**src/rtl/dlx_pkg.sv**
```systemverilog
// Shared definitions for the sized DLX memory-access stage: opcodes, access sizes,
// FSM states and the opcode decoder.
package dlx_pkg;

    localparam logic [5:0] OP_LB  = 6'b000001;
    localparam logic [5:0] OP_LBU = 6'b000010;
    localparam logic [5:0] OP_LH  = 6'b000011;
    localparam logic [5:0] OP_LHU = 6'b000100;
    localparam logic [5:0] OP_LW  = 6'b000101;
    localparam logic [5:0] OP_SB  = 6'b001000;
    localparam logic [5:0] OP_SH  = 6'b001001;
    localparam logic [5:0] OP_SW  = 6'b001010;

    localparam logic [31:0] NOP = 32'h0;

    // Wait-counter width; saturates rather than wrapping when the timeout is disabled.
    localparam int CNT_W = 16;

    typedef enum logic [1:0] {
        SZ_B,
        SZ_H,
        SZ_W
    } mem_size_e;

    typedef enum logic {
        ST_IDLE,
        ST_WAIT
    } state_e;

    typedef struct packed {
        logic      is_mem;
        logic      is_load;
        logic      sign_ext;
        mem_size_e size;
    } mem_op_t;

    function automatic mem_op_t decode_op(input logic [5:0] op);
        mem_op_t d;
        d.is_mem   = 1'b1;
        d.is_load  = 1'b0;
        d.sign_ext = 1'b0;
        d.size     = SZ_W;
        case (op)
            OP_LB:  begin d.is_load = 1'b1; d.sign_ext = 1'b1; d.size = SZ_B; end
            OP_LBU: begin d.is_load = 1'b1; d.size = SZ_B; end
            OP_LH:  begin d.is_load = 1'b1; d.sign_ext = 1'b1; d.size = SZ_H; end
            OP_LHU: begin d.is_load = 1'b1; d.size = SZ_H; end
            OP_LW:  begin d.is_load = 1'b1; d.size = SZ_W; end
            OP_SB:  d.size = SZ_B;
            OP_SH:  d.size = SZ_H;
            OP_SW:  d.size = SZ_W;
            default: d.is_mem = 1'b0;
        endcase
        return d;
    endfunction

endpackage

```
**src/rtl/mem_lane_align.sv**
```systemverilog
// Big-endian lane steering for sized accesses: byte enables, replicated store data,
// load lane extraction with sign/zero extension, and the alignment check.
module mem_lane_align
    import dlx_pkg::*;
(
    input  mem_size_e   size,
    input  logic        sign_ext,
    input  logic [1:0]  off,
    input  logic [31:0] bin4,
    input  logic [31:0] mem_rdata,
    output logic [3:0]  mem_be,
    output logic [31:0] mem_wdata,
    output logic [31:0] load_data,
    output logic        aligned
);

    logic [7:0]  byte_lane;
    logic [15:0] half_lane;

    // Byte offset 0 is the most significant lane.
    always_comb begin
        byte_lane = 8'h00;
        case (off)
            2'd0: byte_lane = mem_rdata[31:24];
            2'd1: byte_lane = mem_rdata[23:16];
            2'd2: byte_lane = mem_rdata[15:8];
            2'd3: byte_lane = mem_rdata[7:0];
            default: byte_lane = 8'h00;
        endcase
        half_lane = off[1] ? mem_rdata[15:0] : mem_rdata[31:16];
    end

    always_comb begin
        mem_be    = 4'b1111;
        mem_wdata = bin4;
        load_data = mem_rdata;
        aligned   = 1'b1;
        case (size)
            SZ_B: begin
                mem_be    = 4'b1000 >> off;
                mem_wdata = {4{bin4[7:0]}};
                load_data = {{24{sign_ext & byte_lane[7]}}, byte_lane};
            end
            SZ_H: begin
                mem_be    = off[1] ? 4'b0011 : 4'b1100;
                mem_wdata = {2{bin4[15:0]}};
                load_data = {{16{sign_ext & half_lane[15]}}, half_lane};
                aligned   = ~off[0];
            end
            default: begin
                aligned = (off == 2'b00);
            end
        endcase
    end

endmodule

```
**src/rtl/memaccess_sized.sv**
```systemverilog
// DLX MEM stage with sized big-endian accesses, req/ready stalling, optional wait
// timeout (bus error) and misalignment trap; non-memory ops pass through in one cycle.
module memaccess_sized
    import dlx_pkg::*;
#(
    parameter int ADDR_W        = 32,
    parameter int TIMEOUT       = 0,
    parameter int TRAP_MISALIGN = 1
) (
    input  logic              clock4,
    input  logic              reset4,
    input  logic [31:0]       inst_in4,
    input  logic [31:0]       alu_in4,
    input  logic [31:0]       bin4,
    input  logic [31:0]       mem_rdata,
    input  logic              mem_ready,
    output logic              mem_req,
    output logic              mem_we,
    output logic [ADDR_W-1:0] mem_addr,
    output logic [3:0]        mem_be,
    output logic [31:0]       mem_wdata,
    output logic              stall4,
    output logic [31:0]       inst_out4,
    output logic [31:0]       alu_out4,
    output logic              misalign4,
    output logic              buserr4
);

    localparam logic [CNT_W-1:0] TIMEOUT_CNT = CNT_W'(TIMEOUT);

    state_e             state_reg, state_next;
    logic [CNT_W-1:0]   cnt_reg, cnt_next;
    logic [31:0]        inst_out_reg, inst_out_next;
    logic [31:0]        alu_out_reg, alu_out_next;
    logic               misalign_reg, misalign_next;
    logic               buserr_reg, buserr_next;
    logic               skip_reg, skip_next;
    logic [31:0]        skip_inst_reg, skip_inst_next;

    mem_op_t            op;
    logic [1:0]         off;
    logic [1:0]         off_eff;
    logic               aligned;
    logic               trap_misalign;
    logic               skip_active;
    logic               timeout_hit;
    logic [3:0]         lane_be;
    logic [31:0]        load_data;

    assign op  = decode_op(inst_in4[31:26]);
    assign off = alu_in4[1:0];

    // Without trapping, the low address bits are forced to the access size's alignment.
    always_comb begin
        off_eff = off;
        if (TRAP_MISALIGN == 0) begin
            case (op.size)
                SZ_H:    off_eff = {off[1], 1'b0};
                SZ_W:    off_eff = 2'b00;
                default: off_eff = off;
            endcase
        end
    end

    mem_lane_align u_lane (
        .size      (op.size),
        .sign_ext  (op.sign_ext),
        .off       (off_eff),
        .bin4      (bin4),
        .mem_rdata (mem_rdata),
        .mem_be    (lane_be),
        .mem_wdata (mem_wdata),
        .load_data (load_data),
        .aligned   (aligned)
    );

    assign trap_misalign = op.is_mem & ~aligned;
    // The post-buserr bubble lasts one cycle and is dropped early if upstream moves on.
    assign skip_active   = skip_reg & (inst_in4 == skip_inst_reg);
    assign timeout_hit   = (TIMEOUT != 0) && (state_reg == ST_WAIT) && (cnt_reg == TIMEOUT_CNT);

    assign mem_req   = op.is_mem & aligned & ~skip_active & ~reset4;
    assign mem_we    = mem_req & ~op.is_load;
    assign mem_addr  = {alu_in4[ADDR_W-1:2], 2'b00};
    assign mem_be    = op.is_mem ? lane_be : 4'b0000;
    assign stall4    = mem_req & ~mem_ready;

    assign inst_out4 = inst_out_reg;
    assign alu_out4  = alu_out_reg;
    assign misalign4 = misalign_reg;
    assign buserr4   = buserr_reg;

    always_ff @(posedge clock4 or posedge reset4) begin
        if (reset4) begin
            state_reg     <= ST_IDLE;
            cnt_reg       <= '0;
            inst_out_reg  <= NOP;
            alu_out_reg   <= 32'h0;
            misalign_reg  <= 1'b0;
            buserr_reg    <= 1'b0;
            skip_reg      <= 1'b0;
            skip_inst_reg <= 32'h0;
        end else begin
            state_reg     <= state_next;
            cnt_reg       <= cnt_next;
            inst_out_reg  <= inst_out_next;
            alu_out_reg   <= alu_out_next;
            misalign_reg  <= misalign_next;
            buserr_reg    <= buserr_next;
            skip_reg      <= skip_next;
            skip_inst_reg <= skip_inst_next;
        end
    end

    always_comb begin
        state_next     = ST_IDLE;
        cnt_next       = '0;
        inst_out_next  = inst_out_reg;
        alu_out_next   = alu_out_reg;
        misalign_next  = 1'b0;
        buserr_next    = 1'b0;
        skip_next      = 1'b0;
        skip_inst_next = skip_inst_reg;

        if (!op.is_mem) begin
            inst_out_next = inst_in4;
            alu_out_next  = alu_in4;
        end else if (trap_misalign) begin
            misalign_next = 1'b1;
            inst_out_next = NOP;
            alu_out_next  = alu_in4;
        end else if (skip_active) begin
            inst_out_next = NOP;
        end else if (mem_ready) begin
            // Completion beats a coincident timeout.
            inst_out_next = inst_in4;
            alu_out_next  = op.is_load ? load_data : bin4;
        end else if (timeout_hit) begin
            buserr_next    = 1'b1;
            inst_out_next  = NOP;
            alu_out_next   = alu_in4;
            skip_next      = 1'b1;
            skip_inst_next = inst_in4;
        end else begin
            state_next    = ST_WAIT;
            inst_out_next = NOP;
            if (state_reg == ST_IDLE) begin
                cnt_next = CNT_W'(1);
            end else if (cnt_reg == {CNT_W{1'b1}}) begin
                cnt_next = cnt_reg;
            end else begin
                cnt_next = cnt_reg + CNT_W'(1);
            end
        end
    end

endmodule

```
**config.mk**
```make
export PLATFORM = asap7
export DESIGN_NAME = memaccess_sized
export DESIGN_NICKNAME = d
export VERILOG_FILES = /design/src/rtl/dlx_pkg.sv /design/src/rtl/mem_lane_align.sv /design/src/rtl/memaccess_sized.sv
export SDC_FILE = /design/constraint.sdc
export NUM_CORES = 1
export LEC_CHECK = 0
export ABC_CLOCK_PERIOD_IN_PS = 270
export CORE_AREA = 1 1 12.7 12.9
export CORNER = BC
export CTS_CLUSTER_SIZE = 24
export DETAILED_ROUTE_END_ITERATION = 8
export DIE_AREA = 0 0 13.7 13.9
export DONT_BUFFER_PORTS = 1
export PLACE_DENSITY = 0.79
export SLEW_MARGIN = 5
export SYNTH_ARGS = -nofsm -noshare
export SYNTH_HDL_FRONTEND = slang
export SYNTH_SLANG_ARGS = --single-unit
```
**constraint.sdc**
```tcl
# times in ps, capacitances in fF
create_clock -name clock4 -period 270 [get_ports clock4]
set_clock_uncertainty 20 [all_clocks]
set_input_delay 40.5 -clock clock4 [delete_from_list [all_inputs] [get_ports clock4]]
set_output_delay 40.5 -clock clock4 [all_outputs]
set_load 5 [all_outputs]
```
# Word level (Yosys, flattened, before mapping)
# Index checks and enable logic that the tools add are counted.
[word_totals]
memories = 0
romBits = 0
elab_cells = 57
latchBits = 0
inputBits = 131
ramBits = 0
regBits = 65
output_inout_bits = 137
[classes]
n_reduce_logical = 7
eq_ne = 13
n_mux = 21
mul = 0
addsub = 0
n_shift = 1
n_bitwise = 12
order_cmp = 0
n_div = 0
[ops]
columns = ["op", "n"]
rows = [
  ["$mux W32", 7],
  ["$pmux W32 S2", 2],
  ["$pmux W8 S4", 1],
  ["$eq A6 B4 Y1 const B", 3],
  ["$mux W16", 1],
  ["$eq A6 B2 Y1 const B", 2],
  ["$eq A6 B3 Y1 const B", 2],
  ["$mux W4", 2],
  ["$pmux W4 S2", 1],
  ["$reduce_or A8 Y1", 1],
  ["$and A1 B1 Y1", 7],
  ["$eq A6 B1 Y1 const B", 1],
  ["$reduce_or A3 Y1", 2],
  ["$mux W1", 5],
  ["$not A1 Y1", 5],
  ["$reduce_or A5 Y1", 1],
  ["$eq A2 B1 Y1 const B", 2],
  ["$eq A2 B2 Y1 const B", 2],
  ["$logic_not A2 Y1", 2],
  ["$pmux W2 S2", 1],
  ["$shr A4 B2 Y4 const A", 1],
  ["$ne A3 B2 Y1 const B", 1],
  ["$pmux W1 S2", 1],
  ["$reduce_or A2 Y1", 1],
]

# Logic depth before layout (Yosys ltp)
# Gate-level depths: netlist (run 1).
[logic_depth]
depth_word = 9
ltp_mapped = 8
mapped_depth_nobuf = 6

# Hierarchy
# From an unflattened synthesis (run 1), not the netlist that was laid out.
[hier_totals]
cells_unflattened = 609
hier_area_um2 = 74.431
[by_module_without_submodules]
columns = ["module", "area_each_um2", "n_inst", "seq_area_each_um2", "cells_each"]
rows = [
  ["memaccess_sized", 57.139, 1, 24.640, 434],
  ["mem_lane_align", 17.292, 1, 0.000, 175],
]

# Worst setup path before layout (run 1)
# OpenSTA, ideal clock, no wires.
[synth_path]
path_type = "input-to-output"
from = "input port inst_in4[27]"
to = "output port mem_we"
n_path_buf = 2
t_arrival_ps = 225.5
path_stages = 8
path_slack_ps = -16.0
t_required_ps = 209.5
cell_sequence = "BUFx2 > XOR2x2 > AND4x1 > OA31x2 > OAI21x1 > BUFx2 > OR3x1 > INVx1"
[synth_between]
elab_chain_cells = 8
elab_cells_between_ends = 22
cone_classes = "eq/ne: 9; mux: 4; bitwise: 4; reduce/logical: 5"
[synth_rtl]
columns = ["element", "line_no", "text"]
rows = [
  ["start, declared", "memaccess_sized.sv:12", "input logic [31:0] inst_in4,"],
  ["$eq A6 B2 Y1 (tied with other cells)", "dlx_pkg.sv:43", "case (op)"],
  ["$reduce_or A3 Y1 (no line)", "n/a", ""],
  ["$pmux W2 S2", "dlx_pkg.sv:43", ""],
  ["$eq A2 B1 Y1 / $logic_not A2 Y1 (equally long branches)", "mem_lane_align.sv:38", "case (size)"],
  ["$pmux W1 S2", "mem_lane_align.sv:38", ""],
  ["$and A1 B1 Y1 (2 in a row)", "memaccess_sized.sv:82", "assign mem_req = op.is_mem & aligned & ~skip_active & ~reset4;"],
  ["$and A1 B1 Y1 *", "memaccess_sized.sv:83", "assign mem_we = mem_req & ~op.is_load;"],
  ["end, declared", "memaccess_sized.sv:18", "output logic mem_we,"],
]
# Mark *: on every way between the ends. The rest lies on a longest branch, timed or not.

# Worst setup path in the final report (run 1)
[layout_path]
from = "input port inst_in4[29]"
to = "output port mem_wdata[23]"
[layout_between]
elab_chain_cells = 5
elab_cells_between_ends = 12
cone_classes = "eq/ne: 7; mux: 2; reduce/logical: 3"
[layout_rtl]
columns = ["element", "line_no", "text"]
rows = [
  ["$eq A6 B2 Y1 (tied with other cells)", "dlx_pkg.sv:43", ""],
  ["$reduce_or A3 Y1 (no line)", "n/a", ""],
  ["$pmux W2 S2 *", "dlx_pkg.sv:43", ""],
  ["$eq A2 B1 Y1 / $logic_not A2 Y1 (equally long branches)", "mem_lane_align.sv:38", ""],
  ["$pmux W32 S2 *", "mem_lane_align.sv:38", ""],
  ["end, declared", "memaccess_sized.sv:21", "output logic [31:0] mem_wdata,"],
]
# Marked as above.

==> reports/results.txt, run 1 <==
Crit-path cells -> XOR2x2, AND4x1, OR2x2, OR2x2, AO21x1
Post-CTS sizing -> 0
Register area -> 24.64 um2
Die area -> 190.4 um2
HP Start -> alu_in4[15]
Starting Density -> 48.98%
Critical path launch point type -> input port
CP max-delay cell -> AO21x1
Buffers added on ports -> 0
Via count -> 6198
Post-place setup slack -> 22.28 ps
Post-Syn Instances -> 530
Most common cell on crit path -> OR2x2
Area delta synth->final -> 27.06%
Ys flop type -> DFFASRHQNx1
Final critical-path required period -> 244.2 ps
Total grt overflow -> 0
CTS tree -> done
Final core utilization -> 62.23%
Router iterations before antenna repair -> 4
Fill cells -> 658
Gr usage total -> 13.33%
Placer Congestion -> 0.5740
DP Wirelength -> 1.592 mm
Worst flop-to-flop path startpoint -> alu_out4[12]
Fraction of layout cells with a size suffix above 1 -> 49.27%
Antenna fix cells -> 0
Post-CTS setup buffer count -> 0
Mapped cell area -> 66.32 um2
Worst-path clk slew -> 18 ps
Detailed Route Iter0 Violations -> 226
CP Data Required Time -> 210 ps
Kind of critical path -> input port to output pin
Num rows -> 43
Asr flop ratio synth -> 100.0%
TritonCTS Buffers -> 9
Crit. End Element -> output pin
Headroom to the max-slew limit -> 47.98%
Endpoints failing hold -> 0
Fmax -> 4.095 GHz
Core ar. -> 135.4 um2
Post-route ant nets -> 0
Hold_buf cts -> 130
Power Total -> 0.0009324 W
Nets -> 877
Max H-tree Level -> 3
Final Cell Area -> 84.27 um2
Cell variety after synth -> 30
Max clock buf depth -> 2
Global-route wire length before repair -> 3.083 mm
Status -> completed
Skew-Pair Late Insertion Delay -> 47 ps
Multi-input logic area -> 32.43 um2
Root buffer cell -> BUFx4
Setup TNS Final -> 0 ps
Vias per cell -> 7.405
Yosys warning total -> 1
WL per Instance -> 2.693 um
Most frequent cells in the layout -> 200 x BUFx2, 80 x AND2x2, 73 x INVx1
IO Count -> 268
Placed Area -> 67.55 um2
Drt drc -> 0
Flops & latches, synth -> 65
Final period util -> 90.45%
Syn_area_per_cell -> 0.1251 um2
Sinks on Clock Net -> 65
Crit-path max FO -> 9
HP Class -> input port to flop
Power density cells -> 11060 nW/um2
Final WS setup -> 25.79 ps
# setup viols final -> 0
Least-Margin Pin Slew -> 166.5 ps
DIE HEIGHT -> 13.90 um
CP Data Arrival Time -> 184 ps
Sequential area share after synthesis -> 37.15%
VDD IR max -> 0.003917 V
RSZ-0062 raised after global routing -> false
Crit path from -> inst_in4[29]
Final WL -> 2.254 mm
Vias in the first global route -> 5516
Chip width -> 13.70 um
Commonest non-fill, non-tap cell in the layout -> BUFx2
Static leakage -> 43.50 nW
Final-report max-slew violation count -> 0
Crit path largest cell delay -> 31 ps
Max Cap Viol -> 0
Largest net degree at the start of global routing -> 66
[metrics by stage]
step | hold slack (ps) | instances
floorplan | 10.53 | 596
global placement | 10.68 | 621
detailed placement | 10.80 | 621
CTS | -31.26 | 767
global route | -1.054 | 837
finish | 0.6561 | 837
[logic make-up after synthesis]
logic type	Yosys count	synth area share [%]
buffers and inverters	153	13.83
other	2	0.1319
xor gates and xnor gates	2	0.5056
and+or+nand+nor	145	19.21
DFF	65	37.15
AOI/OAI and AO/OA	163	29.17
[flip-flops by register name (all words and copies together), names as in the netlist]
signal,cells
alu_out4,32
misalign4,1
inst_out4,32
[critical path, delay by kind of cell]
| family | cells | cell delay (ps) |
|---|---|---|
| XOR/XNOR | 1 | 21 |
| AND/OR/NAND/NOR | 3 | 86 |
| AO/OA/AOI/OAI | 1 | 31 |
[where the power goes]
part | internal, W | total [W] | switching [W]
Sequential | 0.000313 | 0.000321 | 0.00000799
Clock | 0.000156 | 0.000308 | 0.000151
Combinational | 0.000133 | 0.000303 | 0.000170
[per-layer routing]
metal	routed length, um	up-vias	GRT usage [%]
M7	0	-	0
M2	624	3124	24.39
M1	-	2141	-
M3	1047	703	26.15
M6	1	0	0
M4	354	227	7.119
M5	226	3	8.429
[synth_stat cells (2+ instances only)]
| master | count | share of area (%) |
|---|---|---|
| AO21x1 | 58 | 7.7 |
| OA21x2 | 21 | 3.2 |
| AOI21x1 | 2 | 0.35 |
| AO22x1 | 9 | 1.8 |
| OA211x2 | 2 | 0.35 |
| BUFx2 | 74 | 8.1 |
| AND2x2 | 80 | 11 |
| OR3x1 | 6 | 0.79 |
| NOR2x1 | 6 | 0.79 |
| BUFx6f | 3 | 0.66 |
| AND3x1 | 21 | 2.8 |
| AND4x1 | 3 | 0.46 |
| AO211x2 | 2 | 0.70 |
| NAND2x1 | 2 | 0.26 |
| OAI21x1 | 2 | 0.35 |
| AO32x1 | 6 | 1.1 |
| DFFASRHQNx1 | 65 | 37 |
| INVx1 | 75 | 4.9 |
| OR2x2 | 26 | 3.4 |
| AO221x1 | 57 | 13 |
[cell type report]
class / instances / area share (%)
Clock buffer: 12 / 1.851
Clock inverter: 4 / 0.6920
Inverter: 76 / 3.997
Multi-Input combinational cell: 310 / 38.48
Sequential cell: 65 / 29.24
Tap cell: 86 / 2.976
Tie cell: 68 / 3.529
Timing Repair Buffer: 216 / 19.24
[final timing paths]
| check | cells past startpoint | slack, ps | to |
|---|---|---|---|
| worst max-delay path | 5 | 26 | mem_wdata[23] |
| worst min-delay path | 3 | 0.7 | alu_out4[15] |
| worst max register to register | 5 | 116 | alu_out4[12] |
| worst min register to register | 4 | 66 | alu_out4[27] |
| max in group asynchronous | 3 | 177 | inst_out4[31] |
| min in group asynchronous | 3 | 10 | alu_out4[8] |
Note: power is estimated with default switching activity, not from simulation.
==> run 2: changes to the inputs <==
Settings changed: CORE_AREA 1 1 12.7 12.9 to 1 1 13.4 13.6, DIE_AREA 0 0 13.7 13.9 to 0 0 14.4 14.6, PLACE_DENSITY 0.79 to 0.73.
==> reports/results.txt, run 2 (same netlist as run 1, synthesis figures left out) <==
Status -> completed
CP Data Arrival Time -> 189 ps (+5 ps)
Final Cell Area -> 85.00 um2 (+0.87%)
Global-route wire length before repair -> 3.047 mm (-1.2%)
Worst path top cell family by delay -> compound AO/OA/AOI/OAI gates
Fraction of layout cells with a size suffix above 1 -> 49.60% (+0.34 points)
Sinks on Clock Net -> 65 (unchanged)
Setup TNS Final -> 0 ps (unchanged)
Router iterations before antenna repair -> 4 (unchanged)
Starting Density -> 43.18% (-5.8 points)
M4 wire length -> 367 um (+3.7%)
Power density cells -> 10480 nW/um2 (-5.3%)
Max H-tree Level -> 3 (unchanged)
TritonCTS Buffers -> 9 (unchanged)
Die area -> 210.2 um2 (+10%)
Static leakage -> 43.36 nW (-0.31%)
Headroom to the max-slew limit -> 62.77% (+15 points)
Commonest non-fill, non-tap cell in the layout -> BUFx2
Vias per cell -> 7.275 (-1.8%)
Buffers added on ports -> 0 (unchanged)
Area delta synth->final -> 28.16%
CP max-delay cell -> OA21x2
Total grt overflow -> 0 (unchanged)
Final period util -> 92.24% (+1.8 points)
Internal Pwr Total -> 0.0005483 W (-9.0%)
CTS tree -> done
Most frequent cells in the layout -> 208 x BUFx2, 80 x AND2x2, 73 x INVx1
Drt drc -> 0 (unchanged)
Root buffer cell -> BUFx4
R2r worst-path depth -> 5 (unchanged)
M2 usage -> 22.60% (-1.8 points)
Post-CTS sizing -> 0 (unchanged)
Endpoints failing hold -> 0 (unchanged)
Detailed Route Iter0 Violations -> 188 (-17%)
WP depth -> 5 (unchanged)
Skew-Pair Late Insertion Delay -> 48 ps (about the same)
Crit. End Element -> output pin
Antenna fix cells -> 0 (unchanged)
Vias in the first global route -> 5349 (-3.0%)
Global-route M4 utilization -> 6.693% (-0.43 points)
Power Total -> 0.0008910 W (-4.4%)
Critical path buffers and inverters -> 0 (unchanged)
Reg power frac -> 36.0% (+1.5 points)
Max clock buf depth -> 2 (unchanged)
HP Class -> input port to flop
M3 Track Usage GR -> 21.84% (-4.3 points)
Core ar. -> 153.6 um2 (+13%)
Hold_buf cts -> 129 (-0.77%)
Post-CTS setup buffer count -> 0 (unchanged)
Nets -> 882 (+0.57%)
Most used routing layer -> M2
RSZ-0062 raised after global routing -> false
Post-route ant nets -> 0 (unchanged)
IO Count -> 268 (unchanged)
Final WL -> 2.205 mm (-2.2%)
# setup viols final -> 0 (unchanged)
Largest net degree at the start of global routing -> 66 (unchanged)
Crit path to -> mem_req
Crit-path cells -> XOR2x2, AND4x1, OA31x2, OA21x2, AND2x2
R2R Setup Slk -> 111 ps (-5 ps)
Crit-path max FO -> 13 (+4)
Crit path largest cell delay -> 32 ps (about the same)
Worst flop-to-flop path startpoint -> alu_out4[0]
Gr usage total -> 11.97% (-1.4 points)
Switching power -> 0.0003427 W (+3.9%)
Placer Congestion -> 0.6065 (+5.7%)
Combinational power share -> 34.1% (+1.6 points)
Max Cap Viol -> 0 (unchanged)
Worst R2R End -> alu_out4[0]
Sw frac -> 38.46% (+3.1 points)
Worst-path clk slew -> 21 ps (+3 ps)
Via count -> 6169 (-0.47%)
Fill cells -> 765 (+16%)
Critical path launch point type -> input port
Final critical-path required period -> 249.1 ps (+4.842 ps)
Kind of critical path -> input port to output pin
Chip width -> 14.40 um (+5.1%)
Crit path from -> inst_in4[29]
WL per Instance -> 2.600 um (-3.4%)
Final-report max-slew violation count -> 0 (unchanged)
Hold slack -> 2.590 ps (+1.933 ps)
CP Data Required Time -> 210 ps (about the same)
Num rows -> 46 (+7.0%)
Placed Area -> 67.58 um2 (about the same)
Clk pwr share -> 29.9% (-3.1 points)
Fmax -> 4.015 GHz (-1.9%)
VDD IR max -> 0.003185 V (-19%)
DP Wirelength -> 1.617 mm (+1.6%)
Least-Margin Pin Slew -> 119.1 ps (-47.32 ps)
DIE HEIGHT -> 14.60 um (+5.0%)
M2 WL -> 616 um (-1.3%)
Routed M3 length -> 980 um (-6.4%)
-- run 2: cell types whose count changed in the layout (fill, tap and decap cells not counted) --
| cell | before | now |
|---|---|---|
| CKINVDCx6p67 | 0 | 1 |
| BUFx3 | 12 | 7 |
| BUFx12 | 2 | 0 |
| BUFx8 | 1 | 0 |
| INVx4 | 1 | 2 |
| CKINVDCx5p33 | 1 | 2 |
| BUFx6f | 4 | 6 |
| BUFx2 | 200 | 208 |
-- run 2: per-layer routing --
layer,vias up,part of all wire [%]
M1,2152,-
M2,3092,28
M3,693,44
M4,232,17
M5,0,11
M6,0,0
M7,-,0
-- run 2: tightest hold or removal path, stage by stage --
cell     delay (ps)
AO221x1          17
AO221x1          16
BUFx2            12
-- run 2: cell type report --
type	count	area (um2)	share of cell area (%)
clock buffer	9	0.9185	1.081
tap	92	2.683	3.156
clock inverter	7	1.341	1.578
multi-input combinational	310	32.43	38.15
timing repair buffer	221	16.65	19.59
sequential	65	24.64	28.99
tie	68	2.974	3.499
inverter	76	3.368	3.962
-- run 2: worst min path at each step --
stage | end | cells after the start | startpoint
floorplan | inst_out4[30] | 0 | inst_in4[30]
global placement | inst_out4[30] | 0 | inst_in4[30]
detailed placement | inst_out4[30] | 0 | inst_in4[30]
CTS | inst_out4[30] | 1 | inst_in4[30]
global route | alu_out4[18] | 3 | bin4[18]
finish | alu_out4[21] | 3 | bin4[21]
-- run 2: power by group through the flow --
stage	clock, W	combinational [W]	sequential (W)
floorplan	0	0.000246	0.000328
global placement	0	0.000225	0.000328
detailed placement	0	0.000227	0.000328
CTS	0.000270	0.000275	0.000320
global route	0.000280	0.000314	0.000321
finish	0.000266	0.000304	0.000321
-- run 2: metrics by stage --
step | worst slack (ps) | util (%) | cells
finish | 20.94 | 55.34 | 848
global route | 18.68 | 55.34 | 848
CTS | 25.79 | 51.59 | 769
detailed placement | 21.90 | 44.00 | 624
global placement | 25.12 | 44.00 | 624
floorplan | -3.516 | - | 596
==> run 3: changes to the inputs <==
Settings changed: BUFFER_PORTS_ARGS set to -buffer_cell BUFx2_ASAP7_75t_R, CORE_AREA 1 1 13.4 13.6 to 1 1 13.6 13.8, DIE_AREA 0 0 14.4 14.6 to 0 0 14.6 14.8, DONT_BUFFER_PORTS 1 to not set, GPL_ROUTABILITY_DRIVEN set to 0, PLACE_DENSITY 0.73 to 0.87.
==> reports/results.txt, run 3 (same netlist as run 1, synthesis figures left out) <==
Critical path buffers and inverters -> 3 (+3)
Starting Density -> 41.72% (-1.5 points)
Crit-path max FO -> 6 (-7)
Crit-path cells -> BUFx2, XOR2x2, AND4x2, OA31x2, OAI21x1, OR3x1, INVx1, BUFx2
Max H-tree Level -> 3 (unchanged)
Area delta synth->final -> 48.89%
# setup viols final -> 0 (unchanged)
Endpoints failing hold -> 0 (unchanged)
Vias per cell -> 6.740 (-7.3%)
Worst R2R End -> alu_out4[14]
VDD IR max -> 0.003018 V (-5.3%)
Vias in the first global route -> 6486 (+21%)
Reg power frac -> 32.4% (-3.6 points)
Final critical-path required period -> 267.1 ps (+18.00 ps)
IO Count -> 268 (unchanged)
Sinks on Clock Net -> 65 (unchanged)
Gr usage total -> 12.95% (+0.99 points)
Non-filler cells, final -> 1036 (+22%)
Hold slack -> 1.393 ps (-1.196 ps)
Kind of critical path -> input port to output pin
Post-route ant nets -> 0 (unchanged)
Headroom to the max-slew limit -> 46.01% (-17 points)
Status -> completed
Commonest non-fill, non-tap cell in the layout -> BUFx2
Total grt overflow -> 0 (unchanged)
TritonCTS Buffers -> 9 (unchanged)
Fmax -> 3.745 GHz (-6.7%)
Fill cells -> 847 (+11%)
Die area -> 216.1 um2 (+2.8%)
Antenna fix cells -> 0 (unchanged)
WL per Instance -> 2.305 um (-11%)
Worst flop-to-flop path startpoint -> alu_out4[14]
Max clock buf depth -> 2 (unchanged)
Inst Count DP -> 905 (+45%)
HP Class -> input port to flop
Internal Pwr Total -> 0.0005960 W (+8.7%)
Worst-path clk slew -> 18 ps (-3 ps)
CP Data Arrival Time -> 207 ps (+18 ps)
Nets -> 1068 (+21%)
Power Total -> 0.0009893 W (+11%)
Skew-Pair Late Insertion Delay -> 48 ps (about the same)
CP max-delay cell -> AND4x2
DP Wirelength -> 1.786 mm (+10%)
Static leakage -> 52.86 nW (+22%)
Final-report max-slew violation count -> 0 (unchanged)
Combinational power share -> 41.2% (+7.1 points)
Most frequent cells in the layout -> 377 x BUFx2, 80 x AND2x2, 73 x INVx1
Root buffer cell -> BUFx4
Most common cell on crit path -> BUFx2
Chip width -> 14.60 um (+1.4%)
Router iterations before antenna repair -> 4 (unchanged)
Worst Hold Path EP -> alu_out4[29]
Max Cap Viol -> 0 (unchanged)
Core ar. -> 159.0 um2 (+3.5%)
R2r worst-path depth -> 4 (-1)
Buffers added on ports -> 264 (+264)
Switching power -> 0.0003932 W (+15%)
Power density cells -> 10020 nW/um2 (-4.4%)
Hold Crit Depth -> 3 (unchanged)
Worst path top cell family by delay -> simple AND/OR/NAND/NOR gates
Detailed Route Iter0 Violations -> 206 (+9.6%)
CP Data Required Time -> 210 ps (about the same)
CTS tree -> done
Multi-input logic area -> 32.53 um2 (+0.31%)
Final period util -> 98.91% (+6.7 points)
Via count -> 6983 (+13%)
R2R Setup Slk -> 145 ps (+34 ps)
Clk pwr share -> 26.4% (-3.5 points)
HP Start -> alu_in4[29]
DIE HEIGHT -> 14.80 um (+1.4%)
Critical path launch point type -> input port
Drt drc -> 0 (unchanged)
Largest net degree at the start of global routing -> 66 (unchanged)
Fraction of layout cells with a size suffix above 1 -> 59.66% (+10 points)
Register area -> 24.64 um2 (unchanged)
Final WL -> 2.388 mm (+8.3%)
Sw frac -> 39.75% (+1.3 points)
Num rows -> 47 (+2.2%)
Crit path largest cell delay -> 28 ps (-3 ps)
Least-Margin Pin Slew -> 172.8 ps (+53.64 ps)
Crit. End Element -> output pin
Global-route wire length before repair -> 3.402 mm (+12%)
run 3: changes by cell type in the layout (fill, tap and decap cells not counted), moves of 2 or more:
| cell | change |
|---|---|
| BUFx2 | +169 |
| BUFx3 | +12 |
| BUFx6f | +4 |
| INVx5 | +2 |
run 3: cell type report:
class / instances / share of cell area, %
Timing Repair Buffer: 407 / 31.11
Tap cell: 94 / 2.776
Multi-Input combinational cell: 310 / 32.94
Inverter: 76 / 3.411
Clock buffer: 9 / 0.9302
Clock inverter: 7 / 0.8711
Sequential cell: 65 / 24.95
Tie cell: 68 / 3.012
run 3: through the flow:
stage | TNS, ps | utilization, % | instance area (um2) | setup WS (ps)
floorplan | -20.20 | - | 69.30 | -3.516
global placement | 0 | 55.62 | 88.43 | 3.485
detailed placement | 0 | 55.62 | 88.43 | 2.076
CTS | 0 | 61.37 | 97.57 | 2.249
global route | -0.06106 | 62.11 | 98.75 | -0.06106
finish | 0 | 62.11 | 98.75 | 2.944
run 3: what timing repair did:
item                       4_1_cts  5_1_grt
hold buffers                   101       13
resized for setup                0        4
setup buffers                    0        1
setup endpoints to repair        0       11
hold endpoints to repair        62       12
run 3: layer usage:
layer	share of wire (%)	track usage [%]	vias up	routed length, um
M1	-	-	2524	-
M2	29	25.63	3578	696
M3	47	25.71	693	1125
M4	15	5.445	188	358
M5	8.7	6.878	0	208
M6	0	0	0	0
M7	0	0	-	0
run 3: how the worst max path moves through the flow:
| stage | start | to | slack, ps | cells after the start |
|---|---|---|---|---|
| after detailed placement | inst_in4[29] | stall4 | 2 | 8 |
| after global routing | inst_in4[29] | mem_be[0] | -0.06 | 9 |
| after floorplan | inst_in4[28] | mem_we | -4 | 8 |
| after CTS | inst_in4[29] | stall4 | 2 | 8 |
| final | inst_in4[29] | mem_we | 3 | 8 |
| after global placement | inst_in4[29] | stall4 | 3 | 8 |
run 3: worst reg2reg max path, stage delays in order (launching register included):
cell and delay (ps):
DFFASRHQNx1 40, INVx1 11, AO21x1 14, AO22x1 16, BUFx2 13
run 3: power groups by stage:
stage	sequential, W	combinational [W]	clock, W
floorplan	0.000328	0.000246	0
global placement	0.000328	0.000364	0
detailed placement	0.000329	0.000366	0
CTS	0.000321	0.000398	0.000261
global route	0.000322	0.000420	0.000273
finish	0.000321	0.000408	0.000261
